===== config.mk =====
export PLATFORM = asap7
export DESIGN_NAME = fifo_axis_reader
export DESIGN_NICKNAME = d
export VERILOG_FILES = /design/src/rtl/fifo_axis_pkg.sv /design/src/rtl/fifo_axis_obuf.sv /design/src/rtl/fifo_axis_reader.sv
export SDC_FILE = /design/constraint.sdc
export NUM_CORES = 1
export LEC_CHECK = 0
export BUFFER_PORTS_ARGS = -buffer_cell BUFx2_ASAP7_75t_R
export CELL_PAD_IN_SITES_DETAIL_PLACEMENT = 1
export CELL_PAD_IN_SITES_GLOBAL_PLACEMENT = 2
export CORE_MARGIN = 1
export CORE_UTILIZATION = 35
export CORNER = TC
export CTS_BUF_LIST = BUFx4_ASAP7_75t_R BUFx8_ASAP7_75t_R BUFx16f_ASAP7_75t_R
export CTS_CLUSTER_SIZE = 10
export DETAILED_ROUTE_END_ITERATION = 10
export PLACE_DENSITY_LB_ADDON = 0.12
export SETUP_SLACK_MARGIN = 40.0
export SLEW_MARGIN = 20
export SYNTH_ARGS = -nofsm -noshare
export SYNTH_HDL_FRONTEND = slang
export SYNTH_SLANG_ARGS = --single-unit
export TNS_END_PERCENT = 50

===== constraint.sdc =====
# times in ps, capacitances in fF
create_clock -name m_clk -period 285 [get_ports m_clk]
set_input_delay 85.5 -clock m_clk [delete_from_list [all_inputs] [get_ports m_clk]]
set_output_delay 85.5 -clock m_clk [all_outputs]
set_load 1 [all_outputs]

===== src/rtl/fifo_axis_pkg.sv =====
// rtl/fifo_axis_pkg.sv - shared types and sizing helpers for the FIFO read-side drain engine
package fifo_axis_pkg;

    typedef enum logic [1:0] {
        IDLE    = 2'd0,
        IN_PKT  = 2'd1,
        DISCARD = 2'd2
    } rd_state_e;

    localparam int DEF_PKT_CNT_W = 16;

    function automatic int beat_cnt_w(input int max_pkt_len);
        return (max_pkt_len > 1) ? $clog2(max_pkt_len) : 1;
    endfunction

endpackage


===== src/rtl/fifo_axis_obuf.sv =====
// rtl/fifo_axis_obuf.sv - 2-entry {data, last} output buffer with head registered straight to the stream
module fifo_axis_obuf #(
    parameter int DATA_WIDTH = 8
) (
    input  logic                  m_clk,
    input  logic                  m_rst,
    input  logic                  wr_en,
    input  logic [DATA_WIDTH-1:0] wr_data,
    input  logic                  wr_last,
    input  logic                  pop,
    output logic [DATA_WIDTH-1:0] head_data,
    output logic                  head_last,
    output logic [1:0]            occ
);

    logic [DATA_WIDTH-1:0] tail_data;
    logic                  tail_last;

    // Head is always the oldest entry, so the stream outputs never pass through a mux.
    always_ff @(posedge m_clk or posedge m_rst) begin
        if (m_rst) begin
            head_data <= '0;
            head_last <= 1'b0;
            tail_data <= '0;
            tail_last <= 1'b0;
            occ       <= 2'd0;
        end else begin
            case ({wr_en, pop})
                2'b10: begin
                    if (occ == 2'd0) begin
                        head_data <= wr_data;
                        head_last <= wr_last;
                    end else begin
                        tail_data <= wr_data;
                        tail_last <= wr_last;
                    end
                    occ <= occ + 2'd1;
                end
                2'b01: begin
                    head_data <= tail_data;
                    head_last <= tail_last;
                    occ       <= occ - 2'd1;
                end
                2'b11: begin
                    if (occ == 2'd1) begin
                        head_data <= wr_data;
                        head_last <= wr_last;
                    end else begin
                        head_data <= tail_data;
                        head_last <= tail_last;
                        tail_data <= wr_data;
                        tail_last <= wr_last;
                    end
                end
                default: ;
            endcase
        end
    end

endmodule


===== src/rtl/fifo_axis_reader.sv =====
// rtl/fifo_axis_reader.sv - drains the async FIFO into an AXI-Stream master with packet-length truncation
module fifo_axis_reader
    import fifo_axis_pkg::*;
#(
    parameter int DATA_WIDTH  = 8,
    parameter int MAX_PKT_LEN = 16,
    parameter int PKT_CNT_W   = DEF_PKT_CNT_W
) (
    input  logic                  m_clk,
    input  logic                  m_rst,
    input  logic                  fifo_empty,
    output logic                  fifo_rd_en,
    input  logic [DATA_WIDTH-1:0] fifo_tdata,
    input  logic                  fifo_tlast,
    output logic [DATA_WIDTH-1:0] m_axis_tdata,
    output logic                  m_axis_tlast,
    output logic                  m_axis_tvalid,
    input  logic                  m_axis_tready,
    output logic [PKT_CNT_W-1:0]  pkt_count,
    output logic                  trunc_err,
    output logic                  busy
);

    localparam int               CNT_W    = beat_cnt_w(MAX_PKT_LEN);
    localparam logic [CNT_W-1:0] CNT_LAST = CNT_W'(MAX_PKT_LEN - 1);

    rd_state_e        state;
    logic             inflight;
    logic [CNT_W-1:0] beat_cnt;
    logic [1:0]       occ;
    logic [2:0]       level;
    logic             pop;
    logic             wr_en;
    logic             wr_last;
    logic             at_limit;

    assign pop      = m_axis_tvalid && m_axis_tready;
    // Count the word still on its way back so the buffer can never be over-committed.
    assign level    = {1'b0, occ} + {2'b00, inflight} - {2'b00, pop};
    assign fifo_rd_en = !m_rst && !fifo_empty && (level < 3'd2);

    assign at_limit = (beat_cnt == CNT_LAST);
    assign wr_en    = inflight && (state != DISCARD);
    assign wr_last  = fifo_tlast || at_limit;

    assign m_axis_tvalid = (occ != 2'd0);
    assign busy          = (state != IDLE) || inflight || (occ != 2'd0);

    fifo_axis_obuf #(
        .DATA_WIDTH(DATA_WIDTH)
    ) u_obuf (
        .m_clk     (m_clk),
        .m_rst     (m_rst),
        .wr_en     (wr_en),
        .wr_data   (fifo_tdata),
        .wr_last   (wr_last),
        .pop       (pop),
        .head_data (m_axis_tdata),
        .head_last (m_axis_tlast),
        .occ       (occ)
    );

    always_ff @(posedge m_clk or posedge m_rst) begin
        if (m_rst) begin
            state     <= IDLE;
            inflight  <= 1'b0;
            beat_cnt  <= '0;
            pkt_count <= '0;
            trunc_err <= 1'b0;
        end else begin
            inflight  <= fifo_rd_en;
            trunc_err <= 1'b0;
            if (pop && m_axis_tlast) begin
                pkt_count <= pkt_count + 1'b1;
            end
            if (inflight) begin
                if (state == DISCARD) begin
                    if (fifo_tlast) begin
                        state <= IDLE;
                    end
                end else if (fifo_tlast) begin
                    beat_cnt <= '0;
                    state    <= IDLE;
                end else if (at_limit) begin
                    beat_cnt  <= '0;
                    trunc_err <= 1'b1;
                    state     <= DISCARD;
                end else begin
                    beat_cnt <= beat_cnt + 1'b1;
                    state    <= IN_PKT;
                end
            end
        end
    end

endmodule


==> impl_metrics.csv, run 1 <==
group,metric,value,unit
clocking,cts_tree,"built",
setup_path,regToRegSetupSlack,2,ps
timing,setup_ws,-28.3,ps
yosys,yosysUniqueCellTypes,31,
timing,drv_slew,0,
layout,layout-drive-gt1-share,42.7,%
setup_path,cp_data_arrival_time,228,ps
clocking,cts_max_level,2,
setup_path,reg2reg_from,"u_obuf.occ[1]",
power,swShare,34.8,%
timing,max-slew-margin-rel,71.9,%
yosys,synthFlopType,"DFFASRHQNx1",
setup_path,required,200,ps
yosys,ys_seq_elements,44,
worst_hold_path,min_path_type,"in -> async",
route,postRouteAntennaNets,0,
placed_design,dp_cells,392,
route,wl_m3,351,um
die,dieArea,144,um^2
power,ir_drop,4610,uV
layout,synthToLayoutAreaGrowth,32.7,%
route,via_count,2485,
grt,grt_max_degree,27,
grt,grt_overflow_total,0,
timing,rsz0062_at_grt,"true",
setup_path,startpoint,"inflight",
layout,diodes,0,
route,highest_layer,"M5",
timing,hold_slack,41.7,ps
yosys,syn_inst,233,
power,p_per_area,17100,nW/um^2
die,die_y,12.0,um
die,core-area,96.6,um^2
timing,final-hold-violation-count,0,
placed_design,dp_hpwl,485,um
setup_path,setup.worst_path.class,"reg -> out",
timing,layout_min_cycle_time,313,ps
die,start_util,36.3,%
yosys,syn-cell-area,35.1,um^2
power,p_comb_share,47.5,%
status,violations,"negative setup slack",
clocking,clockBufferDepth,2,
grt,grt_usage,5.88,%
setup_path,r2r_cells,6,
route,wl_m4,37,um
clocking,cts_hold_buf,0,
layout,fillers,664,
layout,fin_cells,426,
timing,tns,-56.6,ps
clocking,clock-sinks,44,
route,drcViolationCount,0,
setup_path,worst_setup_path_end_kind,"output pin",
grt,grt_first_pass_wirelength,1110,um
die,io_pins,42,
die,num_rows,36,
grt,grt_pass1_vias,2372,
setup_path,worstSetupStartpointType,"flip-flop",
layout,nNetsFinal,366,
power,power.internal,0.519,mW
power,seqPwrFrac,39.8,%
die,fp.dieW,12.0,um
power,clkPwrFrac,12.6,%
layout,final_util,48.2,%
timing,fmax,3190,MHz
timing,worstMarginPinSlew,90.1,ps
timing,finalClockSkew,3.81,ps
timing,setup_viol,3,
route,postRouteWirelength,700,um
route,wl_m2,290,um
job,maxCapViolations,0,
yosys,syn_avg_cell_area,0.150,um^2
yosys,yosysSeqAreaShare,47.6,%
clocking,clkTransAtPathRegs,28,ps
yosys,synthArstFlopShare,100,%
clocking,insertion_delay,58,ps
route,post_drt_wl_per_cell,1.64,um
yosys,yosys_warnings,1,
placed_design,port_buffers,41,
route,dr.pass1.iters,2,
power,power,0.797,mW
route,viasPerCell,5.83,
route,drt_iter0_markers,68,
status,status,"finished, violations left",
power,p_leak,31.5,nW
placed_design,gp_congestion,0.490,
clocking,cts_buffers,5,
clocking,clock-root-buffer,"BUFx4",
power,p_switching,0.277,mW
setup_path,r2r-end,"pkt_count[12]",
timing,finalCritPeriodShare,110,%
setup_path,path_max_fanout,3,
-- through the flow --
| step | setup slack [ps] | instance area [um^2] |
|---|---|---|
| detailed placement | -7.52 | 42.6 |
| floorplan | 20.3 | 37.5 |
| finish | -28.3 | 46.5 |
| global route | -35.6 | 46.5 |
| CTS | -29.5 | 44.9 |
| global placement | -5.93 | 42.6 |
-- layout make-up --
cell class / count / area (um^2) / area share (%)
Clock inverter: 3 / 0.219 / 0.470
Inverter: 48 / 2.39 / 5.14
Tie cell: 44 / 1.92 / 4.14
Clock buffer: 5 / 0.510 / 1.10
Sequential cell: 44 / 16.7 / 35.9
Tap cell: 72 / 2.10 / 4.51
Timing Repair Buffer: 79 / 6.98 / 15.0
Multi-Input combinational cell: 131 / 15.7 / 33.8
-- worst max-delay path, cell delays in order (launching register included) --
cell and delay (ps):
DFFASRHQNx1 71, OA21x2 31, AOI21x1 9, OR3x1 28, INVx1 12, BUFx3 18
-- registers in the layout (all words and copies together), names as in the netlist --
name / flops
state: 2
u_obuf.tail_last: 1
inflight: 1
u_obuf.tail_data: 8
u_obuf.head_data: 8
u_obuf.occ: 2
trunc_err: 1
u_obuf.head_last: 1
beat_cnt: 4
pkt_count: 16
-- per-layer routing --
layer,GRT usage [%],vias up
M5,1.74,0
M7,0,-
M6,0,0
M3,12.1,88
M1,-,962
M2,13.0,1412
M4,1.93,23
-- cells in the mapped netlist, drive strengths merged, types with 8 or more instances --
| library cell | instances | area share (%) |
|---|---|---|
| AO21 | 11 | 2.7 |
| NAND2 | 12 | 3.3 |
| INV | 48 | 6.0 |
| OA21 | 14 | 4.1 |
| DFFASRHQN | 44 | 48 |
| OR4 | 8 | 2.3 |
| BUF | 9 | 2.3 |
| OR3 | 22 | 5.5 |
| AO31 | 9 | 6.0 |
| XNOR2 | 14 | 6.6 |
| AND3 | 9 | 2.2 |
-- how the worst max path moves through the flow --
stage                               end  slack, ps  cells past startpoint
final                        fifo_rd_en        -28                      5
after global routing         fifo_rd_en        -36                      5
after CTS                    fifo_rd_en        -30                      5
after detailed placement     fifo_rd_en         -8                      6
after global placement       fifo_rd_en         -6                      6
after floorplan           pkt_count[14]         20                      6
-- cells by family (layout without fill, tap and decap cells) --
| kind of cell | count (synthesis) | in the layout | share of synthesized area (%) |
|---|---|---|---|
| other | 1 | 44 | 0.125 |
| AOI/OAI and AO/OA | 52 | 52 | 20.0 |
| xor gates and xnor gates | 14 | 14 | 6.57 |
| buffers and inverters | 57 | 135 | 8.36 |
| DFF | 44 | 44 | 47.6 |
| and+or+nand+nor | 65 | 65 | 17.4 |
-- timing repair --
item | in CTS | in global routing
setup buffers | 13 | 12
hold endpoints to repair | 0 | 0
pin swaps | 14 | 25
gates resized for setup | 28 | 11
gates cloned | 0 | 1
endpoints found under the setup margin | 40 | 50
-- cell usage in the layout (no fill, tap or decap), drive strengths merged --
cell,Yosys,layout
AO211,2,2
TIEHI,1,44
AO21,11,11
AOI22,1,1
NAND2,12,12
OR2,3,3
OR3,22,22
AND3,9,9
AO31,9,9
AND5,1,1
OA211,2,2
OR5,3,3
NOR2,1,1
INV,48,51
OAI21,5,5
DFFASRHQN,44,44
AOI21,5,5
AOI211,2,2
OR4,8,8
BUF,9,84
OA21,14,14
AO221,1,1
AND2,5,5
XNOR2,14,14
AND4,1,1
-- power groups by stage --
stage	registers [mW]	clock network (mW)	logic, mW
6_report	0.317	0.101	0.379
3_5_place_dp	0.326	0	0.307
5_1_grt	0.322	0.108	0.398
2_1_floorplan	0.322	0	0.226
4_1_cts	0.317	0.103	0.353
3_3_place_gp	0.325	0	0.305
Power figures use the tool's default switching activity.
==> run 2, diff against run 1 <==
--- a/config.mk
+++ b/config.mk
@@ -9,7 +9,7 @@
 export CELL_PAD_IN_SITES_DETAIL_PLACEMENT = 1
 export CELL_PAD_IN_SITES_GLOBAL_PLACEMENT = 2
 export CORE_MARGIN = 1
-export CORE_UTILIZATION = 35
+export CORE_UTILIZATION = 34
 export CORNER = TC
 export CTS_BUF_LIST = BUFx4_ASAP7_75t_R BUFx8_ASAP7_75t_R BUFx16f_ASAP7_75t_R
 export CTS_CLUSTER_SIZE = 10
@@ -19,5 +19,7 @@
 export SLEW_MARGIN = 20
 export SYNTH_ARGS = -nofsm -noshare
 export SYNTH_HDL_FRONTEND = slang
+export SYNTH_HIERARCHICAL = 1
+export SYNTH_MINIMUM_KEEP_SIZE = 0
 export SYNTH_SLANG_ARGS = --single-unit
 export TNS_END_PERCENT = 50
==> run 2 against run 1 <==
  * The flow still finishes with violations (negative setup slack)
  * Combinational power grew 36%
  * Sequential share of layout area fell by 1.2 points
  * Routed wire length is 2.4% higher
  * Synthesized cell count increased by 3.0%
  * Die area increased by 1.1%
  * Via count grew 0.48%
  * Non-clock buffer count up 16
  * Sequential power rose by 3%
  * Cell area increased by 3.6%
  * First-iteration DRC count fell by 38%
  * Area after synthesis fell by 1.6%
==> impl_metrics.csv, run 2 <==
group,metric,value,unit
layout,mostFrequentLayoutCell,"BUFx3",
route,viasPerCell,5.54,
layout,largest_reg_flops,16,
clocking,cts_buffers,5,
setup_path,slowest_stage,"DFFASRHQNx1",
timing,final-hold-violation-count,0,
yosys,ys_seq_elements,44,
setup_path,worst_setup_path_end_kind,"output pin",
job,maxCapViolations,0,
status,status,"finished, violations left",
yosys,yosys_warnings,33,
route,post_drt_wl_per_cell,1.59,um
route,wl_m4,38,um
route,wl_m3,365,um
clocking,clock-root-buffer,"BUFx4",
yosys,synthArstFlopShare,100,%
setup_path,r2r-end,"u_obuf/tail_data[1]",
layout,largestRegisters,"pkt_count: 16 flops, u_obuf/head_data: 8 flops, u_obuf/tail_data: 8 flops",
die,die_y,12.1,um
timing,finalClockSkew,3.72,ps
setup_path,slowest_delay,67,ps
grt,grt_max_degree,25,
die,start_util,34.4,%
setup_path,worstSetupStartpointType,"flip-flop",
yosys,syn_avg_cell_area,0.144,um^2
power,p_per_area,19800,nW/um^2
setup_path,r2r_cells,9,
clocking,insertion_delay,58,ps
setup_path,regToRegSetupSlack,4,ps
power,p_leak,39.5,nW
yosys,synth_area_leaders,"DFFASRHQNx1 (48%), XNOR2x2 (7.0%), INVx1 (6.2%), AO21x1 (4.3%), OA21x2 (4.1%)",
die,dieArea,146,um^2
clocking,cts_hold_buf,0,
setup_path,crit_chain,"INVx2 -> OA21x2 -> OA21x2 -> NOR3x1 -> BUFx3",
setup_path,endpoint,"fifo_rd_en",
setup_path,setup.worst_path.class,"reg -> out",
layout,final_util,48.0,%
layout,final_cell_mix,"BUFx3 (72), DFFASRHQNx1 (44), TIEHIx1 (44)",
grt,grt_first_pass_wirelength,1190,um
timing,setup_viol,2,
placed_design,port_buffers,41,
route,via_count,2497,
layout,layout-drive-gt1-share,48.3,%
setup_path,reg2reg_from,"u_obuf/occ[0]",
route,drcViolationCount,0,
grt,grt_usage,6.27,%
yosys,ys_top_cells_by_count,"INVx1 (49), DFFASRHQNx1 (44), AO21x1 (17)",
setup_path,required,200,ps
yosys,yosysUniqueCellTypes,32,
clocking,cts_tree,"built",
timing,worstMarginPinSlew,179,ps
route,postRouteWirelength,717,um
timing,finalCritPeriodShare,110,%
clocking,clockBufferDepth,2,
timing,fmax,3200,MHz
layout,top_register,"pkt_count",
placed_design,place_ws,-1.72,ps
die,fp.dieW,12.1,um
die,core-area,100,um^2
timing,rsz0062_at_grt,"true",
placed_design,gp_congestion,0.530,
timing,drv_slew,0,
timing,hold_slack,49.9,ps
clocking,clkTransAtPathRegs,25,ps
power,ir_drop,4550,uV
clocking,cts_max_level,2,
yosys,synthFlopType,"DFFASRHQNx1",
status,violations,"negative setup slack",
route,postRouteAntennaNets,0,
route,drt_iter0_markers,42,
grt,grt_overflow_total,0,
die,io_pins,42,
worst_hold_path,min_path_type,"in -> reg",
yosys,yosysTopAreaCell,"DFFASRHQNx1",
yosys,yosysMostFrequentCell,"INVx1",
placed_design,dp_hpwl,519,um
timing,layout_min_cycle_time,313,ps
yosys,syn-cell-area,34.5,um^2
yosys,yosysSeqAreaShare,48.4,%
layout,synthToLayoutAreaGrowth,39.7,%
yosys,syn_inst,240,
layout,nNetsFinal,389,
route,dr.pass1.iters,3,
die,num_rows,37,
setup_path,cp_data_arrival_time,227,ps
grt,grt_pass1_vias,2497,
timing,max-slew-margin-rel,44.1,%
setup_path,startpoint,"u_obuf/occ[1]",
setup_path,path_max_fanout,5,
setup_path,path_common_cell,"OA21x2",
clocking,clock-sinks,44,
route,wl_m2,288,um
timing,setup_ws,-27.6,ps
yosys,netlist.area_leader.share,48.4,%
layout,diodes,0,
-- run 2: per-layer routing --
layer	track usage, %	vias to the layer above	part of all wire, %
M1	-	1005	-
M2	13.4	1391	40
M3	13.3	74	51
M4	1.97	27	5.3
M5	1.98	0	3.3
M6	0	0	0
M7	0	-	0
-- run 2: cell families after synthesis --
family	count (synthesis)	synth area share (%)
simple gates	73	20.5
buf+inv	58	9.21
compound gates	47	14.3
other cells	2	0.254
flops	44	48.4
xor+xnor	16	7.44
-- run 2: area by class of cell --
| cell class | instances | area (um^2) |
|---|---|---|
| sequential | 44 | 16.7 |
| multi-input combinational | 136 | 15.4 |
| timing repair buffer | 95 | 8.70 |
| clock buffer | 7 | 0.787 |
| clock inverter | 1 | 0.0875 |
| inverter | 50 | 2.46 |
| tie | 44 | 1.92 |
| fill | 699 | 52.2 |
| tap | 74 | 2.16 |
-- run 2: power by group --
group          total (mW)  internal, mW  switching, mW  leakage [nW]
Sequential          0.325         0.266         0.0590          7.65
Combinational       0.514         0.303          0.211          30.7
Clock               0.113        0.0514         0.0618          1.06
Total               0.952         0.620          0.332          39.5
-- run 2: how the worst min path moves through the flow --
stage                  startpoint                   to  slack (ps)  cells past startpoint
floorplan                state[1]             state[1]          55                      1
global placement         state[1]             state[1]          56                      1
detailed placement       state[1]             state[1]          57                      1
CTS                 fifo_tdata[7]  u_obuf/tail_data[7]          48                      2
global route        fifo_tdata[7]  u_obuf/tail_data[7]          47                      2
finish              fifo_tdata[7]  u_obuf/tail_data[7]          50                      2
-- run 2: what timing repair did --
item	in CTS	in global routing
setup buffers	20	16
endpoints found under the setup margin	51	60
gates cloned	1	0
pin swaps	27	18
resized for setup	52	12
-- run 2: through the flow --
step	total power, mW	cell area (um^2)	std cells	TNS [ps]
finish	0.952	48.2	451	-54.7
global route	0.991	48.2	451	-92.9
CTS	0.920	46.4	435	-62.7
detailed placement	0.728	42.2	406	-1.72
global placement	0.724	42.2	406	0
floorplan	0.630	36.5	282	-102
-- run 2: critical path, delay by kind of cell (launching register included) --
family | cells | cell delay, ps
flops | 1 | 67
compound gates | 2 | 46
buf+inv | 2 | 42
simple gates | 1 | 13
==> run 3, diff against run 2 <==
--- a/config.mk
+++ b/config.mk
@@ -9,7 +9,7 @@
 export CELL_PAD_IN_SITES_DETAIL_PLACEMENT = 1
 export CELL_PAD_IN_SITES_GLOBAL_PLACEMENT = 2
 export CORE_MARGIN = 1
-export CORE_UTILIZATION = 34
+export CORE_UTILIZATION = 38
 export CORNER = TC
 export CTS_BUF_LIST = BUFx4_ASAP7_75t_R BUFx8_ASAP7_75t_R BUFx16f_ASAP7_75t_R
 export CTS_CLUSTER_SIZE = 10
==> constraint.sdc (replaced) <==
# times in ps, capacitances in fF
create_clock -name m_clk -period 310 [get_ports m_clk]
set_input_delay 93 -clock m_clk [delete_from_list [all_inputs] [get_ports m_clk]]
set_output_delay 93 -clock m_clk [all_outputs]
set_load 1 [all_outputs]
==> run 3 against run 2 <==
  * The run still ends with negative setup slack unresolved
  * Total power decreased by 15%
  * Worst setup slack improved by 20 ps
  * Sequential power decreased by 6.8%
  * Via count decreased by 2.4%
  * First-iteration DRC count increased by 88%
  * Clock power decreased by 23%
  * Routed wire length decreased by 6.1%
  * Non-clock buffer count decreased by 23
==> impl_metrics.csv, run 3 (same netlist as run 2, synthesis figures left out) <==
group,metric,value,unit
power,p_leak,34.0,nW
status,violations,"negative setup slack",
timing,finalCritPeriodShare,103,%
grt,grt_overflow_total,0,
grt,grt_pass1_vias,2422,
power,ir_drop,4680,uV
die,fp.dieW,11.5,um
layout,largest_reg_flops,16,
timing,max-slew-margin-rel,46.3,%
die,core-area,86.8,um^2
worst_hold_path,min_from,"fifo_empty",
layout,final_util,52.1,%
grt,grt_first_pass_wirelength,1130,um
grt,grt_usage,6.46,%
placed_design,place_ws,7.76,ps
route,postRouteAntennaNets,0,
timing,setup_viol,2,
clocking,clock-sinks,44,
setup_path,reg2reg_from,"u_obuf/occ[1]",
setup_path,path_max_fanout,4,
setup_path,r2r_cells,10,
timing,setup_ws,-8.09,ps
layout,synthToLayoutAreaGrowth,31.0,%
power,p_per_area,17800,nW/um^2
power,power,0.806,mW
placed_design,port_buffers,41,
die,start_util,39.8,%
setup_path,r2r-end,"u_obuf/tail_data[0]",
placed_design,dp_hpwl,504,um
status,status,"finished, violations left",
worst_hold_path,min_path_type,"in -> reg",
timing,fmax,3140,MHz
worst_hold_path,hold-path-endpoint,"inflight",
route,post_drt_wl_per_cell,1.60,um
placed_design,gp_congestion,0.544,
layout,nNetsFinal,366,
worst_hold_path,min_path_cells,2,
job,maxCapViolations,0,
layout,diodes,0,
die,dieArea,133,um^2
timing,drv_slew,0,
timing,rsz0062_at_grt,"true",
setup_path,regToRegSetupSlack,7,ps
route,drcViolationCount,0,
setup_path,cp_data_arrival_time,225,ps
route,viasPerCell,5.79,
route,dr.pass1.iters,3,
setup_path,setup.worst_path.class,"reg -> out",
layout,largestRegisters,"pkt_count: 16 flops, u_obuf/head_data: 8 flops, u_obuf/tail_data: 8 flops",
route,drt_iter0_markers,79,
layout,multiInputGateArea,15.3,um^2
timing,final-hold-violation-count,0,
layout,final_cell_mix,"DFFASRHQNx1 (44), TIEHIx1 (44), INVx1 (41)",
timing,layout_min_cycle_time,318,ps
timing,worstMarginPinSlew,172,ps
clocking,cts_max_level,2,
clocking,clkTransAtPathRegs,24,ps
die,num_rows,34,
route,via_count,2438,
clocking,clockBufferDepth,2,
layout,layout-drive-gt1-share,42.5,%
placed_design,placed_area,41.5,um^2
clocking,cts_tree,"built",
setup_path,worst_setup_path_end_kind,"output pin",
clocking,cts_hold_buf,0,
layout,fillers,634,
layout,final_area,45.2,um^2
route,postRouteWirelength,673,um
die,die_y,11.5,um
setup_path,worstSetupStartpointType,"flip-flop",
timing,finalClockSkew,3.43,ps
die,io_pins,42,
clocking,cts_buffers,5,
setup_path,required,217,ps
clocking,clock-root-buffer,"BUFx4",
layout,top_register,"pkt_count",
clocking,insertion_delay,57,ps
grt,grt_max_degree,25,
layout,regArea,16.7,um^2
## run 3: cell count changes in the layout (fill, tap and decap cells not counted)
cell and delta:
BUFx6f -2, NOR2x2 -3, INVx1 +6, NAND2x2 +1, NAND2x1 -1, NOR2x1 +3, INVx2 -5, BUFx3 -40
BUFx8 -1, INVx4 -1, BUFx2 +19
## run 3: final cells by class
class                   instances  share of cell area, %
clock buffers                   6                   1.35
clock inverters                 1                  0.129
inverters                      50                   5.26
multi-input cells             136                   33.8
flip-flops and latches         44                   36.9
well taps                      68                   4.39
tie cells                      44                   4.26
repair buffers                 72                   13.9
## run 3: metal layers
metal	global-route usage (%)	routed length [um]	vias up
M4	1.82	33	24
M2	14.5	288	1376
M1	-	-	958
M7	0	0	-
M3	13.1	327	80
M5	2.10	24	0
M6	0	0	0
## run 3: how the worst max path moves through the flow
stage | from | end | slack, ps
after floorplan | u_obuf/occ[1] | u_obuf/tail_last | 10
after global placement | m_axis_tready | fifo_rd_en | 12
after detailed placement | m_axis_tready | fifo_rd_en | 8
after CTS | u_obuf/occ[0] | fifo_rd_en | -11
after global routing | u_obuf/occ[1] | fifo_rd_en | -15
final | u_obuf/occ[1] | fifo_rd_en | -8
## run 3: worst max-delay path, cell delays in order, from the launching register on
cell	delay, ps
DFFASRHQNx1	69
INVx2	19
OA21x2	24
OA21x2	22
NOR3x1	14
BUFx3	22
## run 3: power by group
group,internal [mW],switching [mW],total (mW)
logic,0.239,0.178,0.417
clock network,0.0359,0.0510,0.0868
registers,0.244,0.0584,0.303
total,0.519,0.288,0.806
## run 3: stage by stage
stage / instances / TNS, ps / hold WS [ps]
final: 421 / -14.3 / 50.6
after global routing: 421 / -27.8 / 48.7
after CTS: 409 / -17.1 / 48.6
after detailed placement: 396 / 0 / 57.4
after global placement: 396 / 0 / 56.8
after floorplan: 282 / 0 / 54.8
## run 3: what timing repair did
action | in CTS | in global routing
endpoints found under the setup margin | 28 | 35
setup buffers | 5 | 12
resized for setup | 21 | 24
pin swaps | 9 | 39
gates cloned | 1 | 0
